**config.mk**
```make
export PLATFORM = ihp-sg13g2
export DESIGN_NAME = board_renderer_pipelined
export DESIGN_NICKNAME = d
export VERILOG_FILES = /design/src/rtl/board_renderer_pipelined.sv
export SDC_FILE = /design/constraint.sdc
export NUM_CORES = 1
export LEC_CHECK = 0
export BUFFER_PORTS_ARGS = -buffer_cell sg13g2_buf_1
export CORE_MARGIN = 24
export CORE_UTILIZATION = 45
export DETAILED_ROUTE_END_ITERATION = 10
export MAX_ROUTING_LAYER = Metal4
export PLACE_DENSITY = 0.75
export SLEW_MARGIN = 25
export SYNTH_ARGS = -nofsm -noshare
export SYNTH_HDL_FRONTEND = slang
export SYNTH_SLANG_ARGS = --single-unit
```
**constraint.sdc**
```tcl
create_clock -name clk_25MHz -period 1.6 [get_ports clk_25MHz]
set_input_delay 0.16 -clock clk_25MHz [delete_from_list [all_inputs] [get_ports clk_25MHz]]
set_output_delay 0.16 -clock clk_25MHz [all_outputs]
set_load 0.005 [all_outputs]
```
**src/rtl/board_renderer_pipelined.sv**
```systemverilog
// Pipelined VGA renderer for the connect-four board: synchronous board read,
// 2-cycle colour/sync latency, falling-piece animation and winner blink.
module board_renderer_pipelined #(
   parameter int unsigned ROWS          = 8,
   parameter int unsigned COLS          = 8,
   parameter int unsigned CELL_LOG2     = 5,
   parameter int unsigned BOARD_X       = 192,
   parameter int unsigned BOARD_Y       = 112,
   parameter int unsigned CURSOR_OFFSET = 16,
   parameter int unsigned RADIUS        = 14,
   parameter int unsigned FALL_FRAMES   = 4,
   parameter int unsigned BLINK_FRAMES  = 16,
   localparam int unsigned RW = (ROWS > 1) ? $clog2(ROWS) : 1,
   localparam int unsigned CW = (COLS > 1) ? $clog2(COLS) : 1
) (
   input  logic          clk_25MHz,
   input  logic          rst,
   input  logic [9:0]    h_count,
   input  logic [9:0]    v_count,
   input  logic          hsync_in,
   input  logic          vsync_in,
   input  logic          frame_start,
   output logic [RW-1:0] board_rd_row,
   output logic [CW-1:0] board_rd_col,
   input  logic [1:0]    board_rd_data,
   input  logic [CW-1:0] current_col,
   input  logic [1:0]    current_player,
   input  logic [1:0]    winner,
   input  logic          drop_start,
   input  logic [CW-1:0] drop_col,
   input  logic [RW-1:0] drop_row,
   input  logic [1:0]    drop_player,
   output logic          drop_busy,
   output logic          drop_done,
   output logic          vga_hsync,
   output logic          vga_vsync,
   output logic [1:0]    vga_r,
   output logic [1:0]    vga_g,
   output logic [1:0]    vga_b
);

   localparam int unsigned CELL    = 1 << CELL_LOG2;
   localparam int unsigned HALF    = CELL / 2;
   localparam int unsigned SW      = 2 * CELL_LOG2 + 1;
   localparam int unsigned R_SQ    = RADIUS * RADIUS;
   localparam int unsigned X_END   = BOARD_X + COLS * CELL;
   localparam int unsigned Y_END   = BOARD_Y + ROWS * CELL;
   localparam int unsigned BAND_Y1 = BOARD_Y - CURSOR_OFFSET;
   localparam int unsigned BAND_Y0 = BAND_Y1 - CELL;
   localparam int unsigned FW      = (FALL_FRAMES > 1) ? $clog2(FALL_FRAMES) : 1;
   localparam int unsigned BW      = (BLINK_FRAMES > 1) ? $clog2(BLINK_FRAMES) : 1;

   localparam logic [5:0] RGB_BLACK  = 6'b00_00_00;
   localparam logic [5:0] RGB_BLUE   = 6'b00_00_11;
   localparam logic [5:0] RGB_EMPTY  = 6'b01_11_01;
   localparam logic [5:0] RGB_YELLOW = 6'b11_11_00;
   localparam logic [5:0] RGB_RED    = 6'b11_00_00;

   typedef enum logic {S_IDLE = 1'b0, S_FALL = 1'b1} state_t;

   // Distance from the cell centre, taken as magnitudes so the sum cannot wrap.
   function automatic logic f_in_circle(input logic [CELL_LOG2-1:0] px,
                                        input logic [CELL_LOG2-1:0] py);
      logic [SW-1:0] ax;
      logic [SW-1:0] ay;
      ax = (SW'(px) >= SW'(HALF)) ? SW'(px) - SW'(HALF) : SW'(HALF) - SW'(px);
      ay = (SW'(py) >= SW'(HALF)) ? SW'(py) - SW'(HALF) : SW'(HALF) - SW'(py);
      return (ax * ax + ay * ay) <= SW'(R_SQ);
   endfunction

   function automatic logic [5:0] f_player_rgb(input logic [1:0] p);
      case (p)
         2'b01:   return RGB_YELLOW;
         2'b10:   return RGB_RED;
         default: return RGB_EMPTY;
      endcase
   endfunction

   // Stage 0: pixel geometry
   logic [31:0]          w_h32;
   logic [31:0]          w_v32;
   logic [9:0]           w_ox;
   logic [9:0]           w_oy;
   logic [CELL_LOG2-1:0] w_by;
   logic                 w_in_x;
   logic                 w_in_board;
   logic                 w_in_band;
   logic                 w_in_circle;
   logic                 w_active;
   logic [CW-1:0]        w_col;
   logic [RW-1:0]        w_row;

   assign w_h32       = 32'(h_count);
   assign w_v32       = 32'(v_count);
   assign w_ox        = 10'(w_h32 - BOARD_X);
   assign w_oy        = 10'(w_v32 - BOARD_Y);
   assign w_by        = CELL_LOG2'(w_v32 - BAND_Y0);
   assign w_in_x      = (w_h32 >= BOARD_X) && (w_h32 < X_END);
   assign w_in_board  = w_in_x && (w_v32 >= BOARD_Y) && (w_v32 < Y_END);
   assign w_in_band   = w_in_x && (w_v32 >= BAND_Y0) && (w_v32 < BAND_Y1);
   assign w_col       = CW'(w_ox >> CELL_LOG2);
   assign w_row       = RW'(ROWS - 1) - RW'(w_oy >> CELL_LOG2);
   assign w_active    = (h_count < 10'd640) && (v_count < 10'd480);
   // The cursor band is not cell-aligned with the board, so it gets its own vertical origin.
   assign w_in_circle = w_in_band ? f_in_circle(w_ox[CELL_LOG2-1:0], w_by)
                                  : f_in_circle(w_ox[CELL_LOG2-1:0], w_oy[CELL_LOG2-1:0]);

   assign board_rd_col = w_col;
   assign board_rd_row = w_row;

   // Stage 1 register, aligned with board_rd_data
   logic          r1_in_board;
   logic          r1_in_band;
   logic          r1_in_circle;
   logic          r1_active;
   logic [CW-1:0] r1_col;
   logic [RW-1:0] r1_row;
   logic          r1_hs;
   logic          r1_vs;

   always_ff @(posedge clk_25MHz or posedge rst) begin
      if (rst) begin
         r1_in_board  <= 1'b0;
         r1_in_band   <= 1'b0;
         r1_in_circle <= 1'b0;
         r1_active    <= 1'b0;
         r1_col       <= '0;
         r1_row       <= '0;
         r1_hs        <= 1'b1;
         r1_vs        <= 1'b1;
      end else begin
         r1_in_board  <= w_in_board;
         r1_in_band   <= w_in_band;
         r1_in_circle <= w_in_circle;
         r1_active    <= w_active;
         r1_col       <= w_col;
         r1_row       <= w_row;
         r1_hs        <= hsync_in;
         r1_vs        <= vsync_in;
      end
   end

   // Drop animation FSM
   state_t        r_state;
   state_t        w_state_nxt;
   logic [CW-1:0] r_drop_col;
   logic [CW-1:0] w_drop_col_nxt;
   logic [RW-1:0] r_drop_row;
   logic [RW-1:0] w_drop_row_nxt;
   logic [1:0]    r_drop_player;
   logic [1:0]    w_drop_player_nxt;
   logic [RW-1:0] r_anim_row;
   logic [RW-1:0] w_anim_row_nxt;
   logic [FW-1:0] r_frame_cnt;
   logic [FW-1:0] w_frame_cnt_nxt;
   logic          r_drop_done;
   logic          w_drop_done_nxt;

   always_ff @(posedge clk_25MHz or posedge rst) begin
      if (rst) begin
         r_state       <= S_IDLE;
         r_drop_col    <= '0;
         r_drop_row    <= '0;
         r_drop_player <= '0;
         r_anim_row    <= '0;
         r_frame_cnt   <= '0;
         r_drop_done   <= 1'b0;
      end else begin
         r_state       <= w_state_nxt;
         r_drop_col    <= w_drop_col_nxt;
         r_drop_row    <= w_drop_row_nxt;
         r_drop_player <= w_drop_player_nxt;
         r_anim_row    <= w_anim_row_nxt;
         r_frame_cnt   <= w_frame_cnt_nxt;
         r_drop_done   <= w_drop_done_nxt;
      end
   end

   always_comb begin
      w_state_nxt       = r_state;
      w_drop_col_nxt    = r_drop_col;
      w_drop_row_nxt    = r_drop_row;
      w_drop_player_nxt = r_drop_player;
      w_anim_row_nxt    = r_anim_row;
      w_frame_cnt_nxt   = r_frame_cnt;
      w_drop_done_nxt   = 1'b0;
      case (r_state)
         S_IDLE: begin
            if (drop_start && (32'(drop_row) <= ROWS - 1) && (32'(drop_col) <= COLS - 1)) begin
               w_state_nxt       = S_FALL;
               w_drop_col_nxt    = drop_col;
               w_drop_row_nxt    = drop_row;
               w_drop_player_nxt = drop_player;
               w_anim_row_nxt    = RW'(ROWS - 1);
               w_frame_cnt_nxt   = '0;
            end
         end
         S_FALL: begin
            if (frame_start) begin
               if (r_frame_cnt == FW'(FALL_FRAMES - 1)) begin
                  w_frame_cnt_nxt = '0;
                  if (r_anim_row > r_drop_row) begin
                     w_anim_row_nxt = r_anim_row - RW'(1);
                  end else begin
                     w_drop_done_nxt = 1'b1;
                     w_state_nxt     = S_IDLE;
                  end
               end else begin
                  w_frame_cnt_nxt = r_frame_cnt + FW'(1);
               end
            end
         end
      endcase
   end

   assign drop_busy = (r_state == S_FALL);
   assign drop_done = r_drop_done;

   // Winner blink: phase toggles every BLINK_FRAMES frames while a player has won
   logic [BW-1:0] r_blink_cnt;
   logic          r_blink_on;
   logic          w_has_winner;

   assign w_has_winner = (winner == 2'b01) || (winner == 2'b10);

   always_ff @(posedge clk_25MHz or posedge rst) begin
      if (rst) begin
         r_blink_cnt <= '0;
         r_blink_on  <= 1'b1;
      end else if (!w_has_winner) begin
         r_blink_cnt <= '0;
         r_blink_on  <= 1'b1;
      end else if (frame_start) begin
         if (r_blink_cnt == BW'(BLINK_FRAMES - 1)) begin
            r_blink_cnt <= '0;
            r_blink_on  <= ~r_blink_on;
         end else begin
            r_blink_cnt <= r_blink_cnt + BW'(1);
         end
      end
   end

   // Stage 2 colour selection
   logic [5:0] w_rgb;

   always_comb begin
      w_rgb = RGB_EMPTY;
      if (!r1_active) begin
         w_rgb = RGB_BLACK;
      end else if (r1_in_board && !r1_in_circle) begin
         w_rgb = RGB_BLUE;
      end else if (r1_in_board) begin
         if (drop_busy && (r1_col == r_drop_col) && (r1_row == r_anim_row)) begin
            w_rgb = f_player_rgb(r_drop_player);
         end else if (w_has_winner && (board_rd_data == winner) && !r_blink_on) begin
            w_rgb = RGB_EMPTY;
         end else begin
            w_rgb = f_player_rgb(board_rd_data);
         end
      end else if (r1_in_band && (r1_col == current_col) && r1_in_circle &&
                   (winner == 2'b00) && !drop_busy) begin
         w_rgb = f_player_rgb(current_player);
      end
   end

   logic [5:0] r2_rgb;
   logic       r2_hs;
   logic       r2_vs;

   always_ff @(posedge clk_25MHz or posedge rst) begin
      if (rst) begin
         r2_rgb <= RGB_BLACK;
         r2_hs  <= 1'b1;
         r2_vs  <= 1'b1;
      end else begin
         r2_rgb <= w_rgb;
         r2_hs  <= r1_hs;
         r2_vs  <= r1_vs;
      end
   end

   assign vga_r     = r2_rgb[5:4];
   assign vga_g     = r2_rgb[3:2];
   assign vga_b     = r2_rgb[1:0];
   assign vga_hsync = r2_hs;
   assign vga_vsync = r2_vs;

endmodule

```
==> flow_summary.json, run 1 <==
{
  "drt-metal2-wl_um": 7130,
  "layout_common_cells": "buf_1 (166), dfrbpq_1 (39), nor2_1 (38), o21ai_1 (31), inv_1 (28)",
  "grt_pass1_vias": 3623,
  "min_path_type": "input pin to flop",
  "ff2ff_path_depth": 6,
  "slew_headroom_pct": 86.8,
  "reg2reg_to": "r2_rgb[0]$_DFF_PP0_",
  "ctsHoldBuffers": 0,
  "final_cells": 622,
  "syn-instance-count": 444,
  "r2r_slack_ps": 250,
  "multiInputGateArea_um2": 3670,
  "htreeDepth": 3,
  "slowest_stage": "a22oi_1",
  "skew_ps": 2.50,
  "cts_buffers": 9,
  "hold_viol_final": 0,
  "ir_worst_vdd_mv": 7.66,
  "portBuffers": 58,
  "violations": "setup timing",
  "hold_end": "r1_col[0]$_DFF_PP0_",
  "max_freq_mhz": 619,
  "worstHoldStart": "h_count[5]",
  "r2r-start": "r_anim_row[2]$_DFFE_PP0P_",
  "layout_commonest_cell": "buf_1",
  "place_inst": 606,
  "place_ws_ps": -323,
  "cts_tree": "done",
  "clkLatencyLatePin_ps": 220,
  "cp_data_arrival_time_ps": 1720,
  "fin_nets": 666,
  "avgSynthCellArea_um2": 13.6,
  "gr-total-overflow": 0,
  "start_util_pct": 47.5,
  "required_ps": 1700,
  "maxCapViolations": 0,
  "setup_violations": 1,
  "path_buf_inv": 3,
  "final_layout_size_suffix_gt1_share_pct": 8.68,
  "nWellTaps": 0,
  "cts.path.max_buffers": 2,
  "worstPathCellList": "buf_2, buf_1, buf_1, nor2_1, a22oi_1, a21o_1, a22oi_1, and2_1, a21oi_1, nor4_1, a21o_1, nand3_1, nand3_1",
  "cts.sinks": 39,
  "grt_util_all_layers_pct": 9.34,
  "drtIter0Drc": 311,
  "period_share_pct": 101,
  "row_count": 29,
  "grt_max_degree": 9,
  "first_pass_iters": 4,
  "drv_slew": 0,
  "wl_metal4_um": 870,
  "whs_path_depth": 1,
  "grt_antenna_before_repair": 0,
  "crit_family": "compound AO/OA/AOI/OAI gates",
  "die_x_um": 164,
  "io_pins": 59,
  "syn-cell-area_um2": 6020,
  "setup_ws_ps": -15.1,
  "syn_nets": 487,
  "drtAntennaViolNets": 0,
  "p_leak_nw": 360,
  "setup.worst_path.end_class": "flop",
  "wl_per_cell_um": 21.6,
  "drv_fanout": 0,
  "crit_fanout": 7,
  "synth_warnings": 1,
  "synth.distinct_cells": 32,
  "syn2layout_area_growth_pct": 25.4,
  "critPathKind": "input pin to flop",
  "cpPeakStageDelay_ps": 190,
  "worst_pin_slew_ps": 331,
  "drc": 0,
  "status": "finished, violations left",
  "ys_ff_latch": 39,
  "grt_pass1_wl_um": 21300,
  "via_per_inst": 5.98,
  "drt_wl_total_um": 13400,
  "place.gp.congestion": 0.667,
  "period_needed_ps": 1620,
  "ys_seq_area_share_pct": 31.7,
  "place_hpwl_um": 11200,
  "final_util_pct": 59.6,
  "clkTransAtPathRegs_ps": 40,
  "fp.dieH_um": 164,
  "power_density_nw_per_um2": 399,
  "n_fill_cell": 711,
  "diodes": 0,
  "placed_cell_area_um2": 7220,
  "seq_area_um2": 1910,
  "design_area_um2": 7550,
  "metal3_length_um": 5450,
  "start_kind": "input pin",
  "cts_root_buffer": "buf_4",
  "dieArea_um2": 26800,
  "coreArea_um2": 12700,
  "vias": 3720,
  "rsz0062_at_grt": "yes",
  "p_total_mw": 3.01
}
## worst max-delay path by stage
| stage | startpoint | end | slack, ps | cells past startpoint |
|---|---|---|---|---|
| after floorplan | h_count[1] | r1_in_circle$_DFF_PP0_ | -40 | 11 |
| after global placement | h_count[2] | r1_in_circle$_DFF_PP0_ | -200 | 12 |
| after detailed placement | h_count[2] | r1_in_circle$_DFF_PP0_ | -320 | 12 |
| after CTS | h_count[2] | r1_in_circle$_DFF_PP0_ | 2 | 13 |
| after global routing | v_count[1] | r1_in_circle$_DFF_PP0_ | -150 | 13 |
| final | v_count[1] | r1_in_circle$_DFF_PP0_ | -20 | 13 |
## layout make-up
type / instances / share of cell area, %
Clock buffer: 9 / 1.73
Timing Repair Buffer: 200 / 22.3
Clock inverter: 1 / 0.0721
Inverter: 28 / 2.04
Sequential cell: 39 / 25.3
Multi-Input combinational cell: 345 / 48.6
## worst reg2reg max path, stage by stage, from the launching register on
cell,delay (ps)
dfrbpq_1,230
xnor2_1,120
nand4_1,130
nor4_1,290
mux2_1,240
a22oi_1,120
and2_1,110
## layer usage
metal / share of wire, % / GRT usage [%]
Metal2: 53 / 18.3
Metal5: 0 / -
Metal4: 6.5 / 0.221
Metal3: 41 / 9.48
## flip-flops by register name (all words and copies together), names as in the netlist, 2 cells and up
register,count
r_blink_cnt,4
r_drop_row,3
r_drop_col,3
r1_col,3
r2_rgb,5
r_drop_player,2
r1_row,3
r_anim_row,3
r_frame_cnt,2
## Yosys cell counts
cell type / count / area (um2)
nand3_1: 16 / 145
nand3b_1: 6 / 76.2
inv_1: 28 / 152
dfrbpq_1: 39 / 1910
nor2b_1: 27 / 245
a21oi_1: 25 / 227
a22oi_1: 15 / 163
and4_1: 3 / 43.5
nor3_1: 8 / 72.6
mux2_1: 16 / 290
buf_2: 14 / 127
nor2_1: 39 / 283
or4_1: 2 / 29.0
nor3_2: 1 / 16.3
nand2_2: 1 / 10.9
or3_1: 2 / 25.4
and2_1: 22 / 200
mux2_2: 1 / 20.0
xnor2_1: 19 / 276
nand4_1: 11 / 120
buf_4: 2 / 29.0
nor4_1: 10 / 109
buf_1: 12 / 87.1
xor2_1: 19 / 276
buf_8: 4 / 94.3
o21ai_1: 31 / 281
or2_1: 4 / 36.3
nand2b_1: 14 / 127
a21o_1: 8 / 102
a221oi_1: 13 / 189
nand2_1: 27 / 196
and3_1: 5 / 63.5
## where the power goes
| group | switching [mW] | internal (mW) |
|---|---|---|
| Sequential | 0.112 | 1.58 |
| Combinational | 0.439 | 0.470 |
| Clock | 0.198 | 0.207 |
| Total | 0.749 | 2.26 |
## cell families (layout without fill, tap and decap cells)
kind of cell	Yosys count	count (layout)	share of synthesized area (%)
DFF	39	39	31.7
buffers and inverters	60	238	8.14
muxes	17	17	5.15
xor gates and xnor gates	38	38	9.16
and+or+nand+nor	198	198	29.9
AOI/OAI and AO/OA	92	92	16.0
## timing repair
| item | 4_1_cts | 5_1_grt |
|---|---|---|
| setup endpoints to repair | 1 | 1 |
| setup buffers | 1 | 5 |
| pin swaps | 3 | 20 |
| resized for setup | 1 | 20 |
## stage by stage
| stage | setup TNS, ps | hold WS (ps) |
|---|---|---|
| after global routing | -151 | 21.4 |
| after global placement | -205 | 185 |
| after floorplan | -41.4 | 184 |
| final | -15.1 | 31.5 |
| after CTS | 0 | 25.1 |
| after detailed placement | -323 | 184 |
No activity file was read; power rests on OpenSTA's default activity.
==> run 2, diff against run 1 <==
Settings changed: CORE_UTILIZATION 45 to 53, PLACE_DENSITY 0.75 to 0.86.
==> run 2 against run 1 <==
The flow now finishes without violations; clock power is essentially flat; final cell count increased by 0.96%; non-clock buffer count grew 6; maximum frequency grew 5.5%; critical path depth up 3; critical path type unchanged; critical endpoint unchanged; largest cell class unchanged; largest power group unchanged.
==> flow_summary.json, run 2 (synthesis gave the netlist of run 1 again) <==
{
  "setup.worst_path.end_class": "flop",
  "drtIter0Drc": 376,
  "cts_buffers": 9,
  "period_share_pct": 95.7,
  "grt_pass1_wl_um": 21400,
  "p_leak_nw": 251,
  "grt_util_all_layers_pct": 10.6,
  "cpPeakStageDelay_ps": 160,
  "drtAntennaViolNets": 0,
  "via_per_inst": 6.06,
  "drt_wl_total_um": 13900,
  "drv_slew": 0,
  "cts_tree": "done",
  "dieArea_um2": 23900,
  "slowest_stage": "a221oi_1",
  "crit_fanout": 5,
  "drc": 0,
  "largest-register": "r2_rgb",
  "row_count": 27,
  "maxCapViolations": 0,
  "drv_fanout": 0,
  "wl_per_cell_um": 22.1,
  "nWellTaps": 0,
  "cp_data_arrival_time_ps": 1630,
  "gr-total-overflow": 0,
  "vias": 3808,
  "worstPathCellList": "buf_1, xor2_1, buf_1, buf_1, a221oi_1, nand3_1, buf_1, buf_1, nor2_1, a221oi_1, buf_1, inv_1, and4_1, nor4_2, a21o_1, nand3_1",
  "path_common_cell": "buf_1",
  "max_freq_mhz": 653,
  "final_cells": 628,
  "required_ps": 1700,
  "hold_viol_final": 0,
  "critPathKind": "input pin to flop",
  "final_layout_size_suffix_gt1_share_pct": 10.5,
  "placed_cell_area_um2": 7220,
  "layout_commonest_cell": "buf_1",
  "setup_tns_ps": 0,
  "grt_pass1_vias": 3557,
  "fp.dieH_um": 155,
  "ir_worst_vdd_mv": 6.56,
  "setup_violations": 0,
  "design_area_um2": 7620,
  "die_x_um": 155,
  "place_inst": 609,
  "first_pass_iters": 5,
  "htreeDepth": 3,
  "syn2layout_area_growth_pct": 26.6,
  "clkLatencyLatePin_ps": 220,
  "skew_ps": 4.63,
  "min_path_type": "input pin to flop",
  "largest_reg_flops": 5,
  "cts.sinks": 39,
  "fin_nets": 672,
  "status": "finished clean",
  "drt-metal2-wl_um": 7510,
  "path_buf_inv": 7,
  "crit_family": "buffers and inverters",
  "place_hpwl_um": 11400,
  "io_pins": 59,
  "worst_pin_slew_ps": 303,
  "grt_max_degree": 9,
  "wl_metal4_um": 997,
  "top_regs": "r2_rgb (5), r_blink_cnt (4)",
  "portBuffers": 58,
  "metal3_length_um": 5380,
  "power_density_nw_per_um2": 398,
  "period_needed_ps": 1530,
  "cts.path.max_buffers": 2,
  "layout_common_cells": "buf_1 (167), dfrbpq_1 (39), nor2_1 (37), o21ai_1 (31)",
  "ctsHoldBuffers": 0,
  "place.gp.congestion": 0.689,
  "slew_headroom_pct": 87.9,
  "coreArea_um2": 10900,
  "cts_root_buffer": "buf_4",
  "clkTransAtPathRegs_ps": 40,
  "diodes": 0,
  "start_util_pct": 55.4,
  "start_kind": "input pin",
  "grt_antenna_before_repair": 0
}
-- run 2: what timing repair did --
action / in CTS / in global routing
gates resized for setup: 0 / 40
endpoints found under the hold margin: 0 / 0
setup buffers: 0 / 9
setup endpoints to repair: 0 / 1
-- run 2: metal layers --
metal	track usage (%)	up-vias	part of all wire [%]
Metal3	10.2	186	39
Metal5	-	-	0
Metal4	0.496	0	7.2
Metal2	21.1	1688	54
Metal1	-	1934	-
-- run 2: layout make-up --
type                       count  area (um2)
clock buffer                   9         131
clock inverter                 1        5.44
fill                         533        3250
inverter                      28         156
multi-input combinational    345        3690
sequential                    39        1910
timing repair buffer         206        1730
-- run 2: through the flow --
stage	hold WS [ps]	total power [mW]	setup WS [ps]	utilization, %
CTS	32.7	2.98	4.72	67.7
finish	36.7	3.03	68.5	70.1
global route	21.1	3.18	-50.6	70.1
global placement	184	2.52	-143	66.4
floorplan	184	2.30	-41.4	-
detailed placement	184	2.58	-223	66.4
-- run 2: power by group --
group	switching (mW)	internal, mW	total [mW]
sequential	0.110	1.58	1.69
combinational	0.460	0.471	0.932
clock	0.200	0.207	0.407
-- run 2: worst paths after layout --
kind / start / endpoint / slack, ps / cells after the start
worst min register to register: r1_vs$_DFF_PP1_ / vga_vsync$_DFF_PP1_ / 190 / 0
max in group asynchronous: rst / r2_rgb[0]$_DFF_PP0_ / 940 / 4
worst max register to register: r_anim_row[2]$_DFFE_PP0P_ / r2_rgb[0]$_DFF_PP0_ / 260 / 6
worst min-delay path: h_count[5] / r1_col[0]$_DFF_PP0_ / 40 / 1
min in group asynchronous: rst / r2_rgb[3]$_DFF_PP0_ / 210 / 2
worst max-delay path: h_count[3] / r1_in_circle$_DFF_PP0_ / 70 / 16
==> run 3, diff against run 2 <==
Settings changed: ABC_AREA set to 1, CORE_UTILIZATION 53 to 52, PLACE_DENSITY 0.86 to 0.85.
==> run 3 against run 2 <==
Sequential cell count unchanged; sequential share of layout area up 2.3 points; largest cell class unchanged; design area down 8.3%; critical path type unchanged; largest power group unchanged; worst hold slack about the same; global-route usage down 0.55 points; combinational power up 18%; register-to-register slack better by 170 ps; the run now ends with setup timing unresolved; first-iteration DRC count up 0.80%.
==> flow_summary.json, run 3 <==
{
  "rsz0062_at_grt": "yes",
  "power_density_nw_per_um2": 457,
  "top_usage_layer": "Metal2",
  "path_common_cell": "nand2_2",
  "ir_worst_vdd_mv": 6.28,
  "clkTransAtPathRegs_ps": 40,
  "grt_util_all_layers_pct": 10.0,
  "cts.sinks": 39,
  "min_path_type": "input pin to flop",
  "required_ps": 1710,
  "clkLatencyLatePin_ps": 220,
  "cts_buffers": 9,
  "synth_ff_type": "dfrbpq_1",
  "cts.path.max_buffers": 2,
  "metal3_length_um": 4650,
  "p_total_mw": 3.20,
  "via_per_inst": 5.68,
  "start_util_pct": 54.8,
  "vias": 3536,
  "htreeDepth": 3,
  "coreArea_um2": 10100,
  "place.gp.congestion": 0.643,
  "grt_max_degree": 9,
  "violations": "setup timing",
  "synth_top_area_cell": "dfrbpq_1",
  "setup_violations": 1,
  "syn2layout_area_growth_pct": 25.9,
  "grtUsagemetal2_pct": 20.7,
  "ys_seq_area_share_pct": 34.4,
  "slowest_stage": "nand3_1",
  "dieArea_um2": 22900,
  "gr-total-overflow": 0,
  "hold_viol_final": 0,
  "p_leak_nw": 234,
  "status": "finished, violations left",
  "drt_wl_total_um": 12600,
  "critPathKind": "input pin to flop",
  "synth_top_area_share_pct": 34.4,
  "cpPeakStageDelay_ps": 170,
  "ctsHoldBuffers": 0,
  "avgSynthCellArea_um2": 12.3,
  "crit_fanout": 7,
  "layout_common_cells": "buf_1 (158), nand2_1 (74), inv_1 (72), nor2_1 (41), dfrbpq_1 (39)",
  "row_count": 26,
  "maxCapViolations": 0,
  "synth_most_common_cell": "nand2_1",
  "worstPathCellList": "buf_16, nor2_2, nand2_2, nand2_2, xnor2_1, nand2_1, nand2_2, nand2_2, xnor2_1, buf_2, nor2_2, buf_1, a21oi_2, nor2b_2, nand3_1, a21oi_2, nand2_1, nand2b_1, nand2_2, nand2_2, nand2_2",
  "cp_data_arrival_time_ps": 1890,
  "synth.distinct_cells": 30,
  "grt_antenna_before_repair": 0,
  "first_pass_iters": 5,
  "syn-instance-count": 451,
  "ys_ff_latch": 39,
  "drt-metal2-wl_um": 7020,
  "wl_per_cell_um": 20.3,
  "wl_metal4_um": 976,
  "start_kind": "input pin",
  "top_regs": "r2_rgb (5), r_blink_cnt (4)",
  "period_share_pct": 112,
  "fp.dieH_um": 151,
  "largest_reg_flops": 5,
  "slew_headroom_pct": 86.2,
  "drc": 0,
  "cts_root_buffer": "buf_4",
  "setup.worst_path.end_class": "flop",
  "drv_slew": 0,
  "synth_area_leaders": "dfrbpq_1 (34%), nand2_1 (10%), inv_1 (7.1%)",
  "skew_ps": 6.69,
  "nWellTaps": 0,
  "metal3_usage_pct": 9.32,
  "final_layout_size_suffix_gt1_share_pct": 12.4,
  "syn_nets": 494,
  "synth_warnings": 1,
  "drtAntennaViolNets": 0,
  "max_freq_mhz": 561,
  "fin_nets": 667,
  "portBuffers": 58,
  "drtIter0Drc": 379,
  "io_pins": 59,
  "globalRoutemetal4Util_pct": 0.290,
  "setup_tns_ps": -184,
  "cts_tree": "done",
  "worst_pin_slew_ps": 345,
  "diodes": 0,
  "die_x_um": 151,
  "place_hpwl_um": 10600,
  "period_needed_ps": 1780,
  "grt_pass1_vias": 3152,
  "layout_commonest_cell": "buf_1",
  "largest-register": "r2_rgb",
  "syn-cell-area_um2": 5550,
  "setup_ws_ps": -184,
  "drv_fanout": 0,
  "synth_top_cells_by_count": "nand2_1 (80), inv_1 (72), nor2_1 (43)",
  "grt_pass1_wl_um": 19700
}
[run 3: changes by cell type after synthesis, sizes merged, moves of 10 or more]
cell	delta
mux2	-13
nor2b	-22
a22oi	-12
o21ai	-10
nor2	+10
buf	-24
xor2	-13
nand3	+17
nand2	+78
and2	-21
inv	+48
[run 3: final timing paths]
kind	from	end	slack, ps	depth (start not counted)
max in group asynchronous	rst	r_anim_row[1]$_DFFE_PP0P_	960	4
setup reg to reg	r_anim_row[2]$_DFFE_PP0P_	r2_rgb[5]$_DFF_PP0_	430	8
setup / recovery	h_count[1]	r1_in_circle$_DFF_PP0_	-180	21
min in group asynchronous	rst	r_drop_col[2]$_DFFE_PP0P_	300	2
hold reg to reg	r1_vs$_DFF_PP1_	vga_vsync$_DFF_PP1_	200	0
hold / removal	h_count[5]	r1_col[0]$_DFF_PP0_	40	1
[run 3: timing repair]
action	4_1_cts	5_1_grt
resized for setup	14	7
setup endpoints to repair	1	1
hold endpoints to repair	0	0
pin swaps	15	17
setup buffers	5	9
[run 3: kinds of logic after synthesis]
| kind of cell | synth area share (%) |
|---|---|
| AO/OA/AOI/OAI | 11.8 |
| flip-flops | 34.4 |
| multiplexers | 1.31 |
| AND/OR/NAND/NOR | 34.7 |
| XOR/XNOR | 8.36 |
| buffers and inverters | 9.44 |
[run 3: worst max-delay path: cells and delay by family]
kind / cells / cell delay (ps)
XOR/XNOR: 2 / 300
AO/OA/AOI/OAI: 2 / 130
buffers and inverters: 3 / 240
AND/OR/NAND/NOR: 14 / 1070
[run 3: per-layer routing]
layer | part of all wire, % | vias up
Metal2 | 56 | 1555
Metal5 | 0 | -
Metal3 | 37 | 167
Metal4 | 7.7 | 0
Metal1 | - | 1814
[run 3: metrics by stage]
| step | cells | utilization [%] | worst slack [ps] | instance area (um2) | hold slack, ps |
|---|---|---|---|---|---|
| after global routing | 623 | 69.0 | -298 | 6990 | 11.8 |
| after CTS | 614 | 67.8 | -85.3 | 6880 | 25.1 |
| after floorplan | 451 | - | -75.2 | 5550 | 184 |
| after detailed placement | 599 | 65.2 | -400 | 6620 | 191 |
| after global placement | 599 | 65.2 | -227 | 6620 | 186 |
| final | 623 | 69.0 | -184 | 6990 | 36.3 |
[run 3: cell type report]
type                            count  area (um2)
Multi-Input combinational cell    328        3180
Fill cell                         507        3150
Sequential cell                    39        1910
Timing Repair Buffer              170        1340
Inverter                           76         426
Clock buffer                        9         131
Clock inverter                      1        5.44
[run 3: where the power goes]
group          switching, mW  internal (mW)  total (mW)
Sequential            0.0947           1.60        1.69
Combinational          0.622          0.474        1.10
Clock                  0.201          0.208       0.409
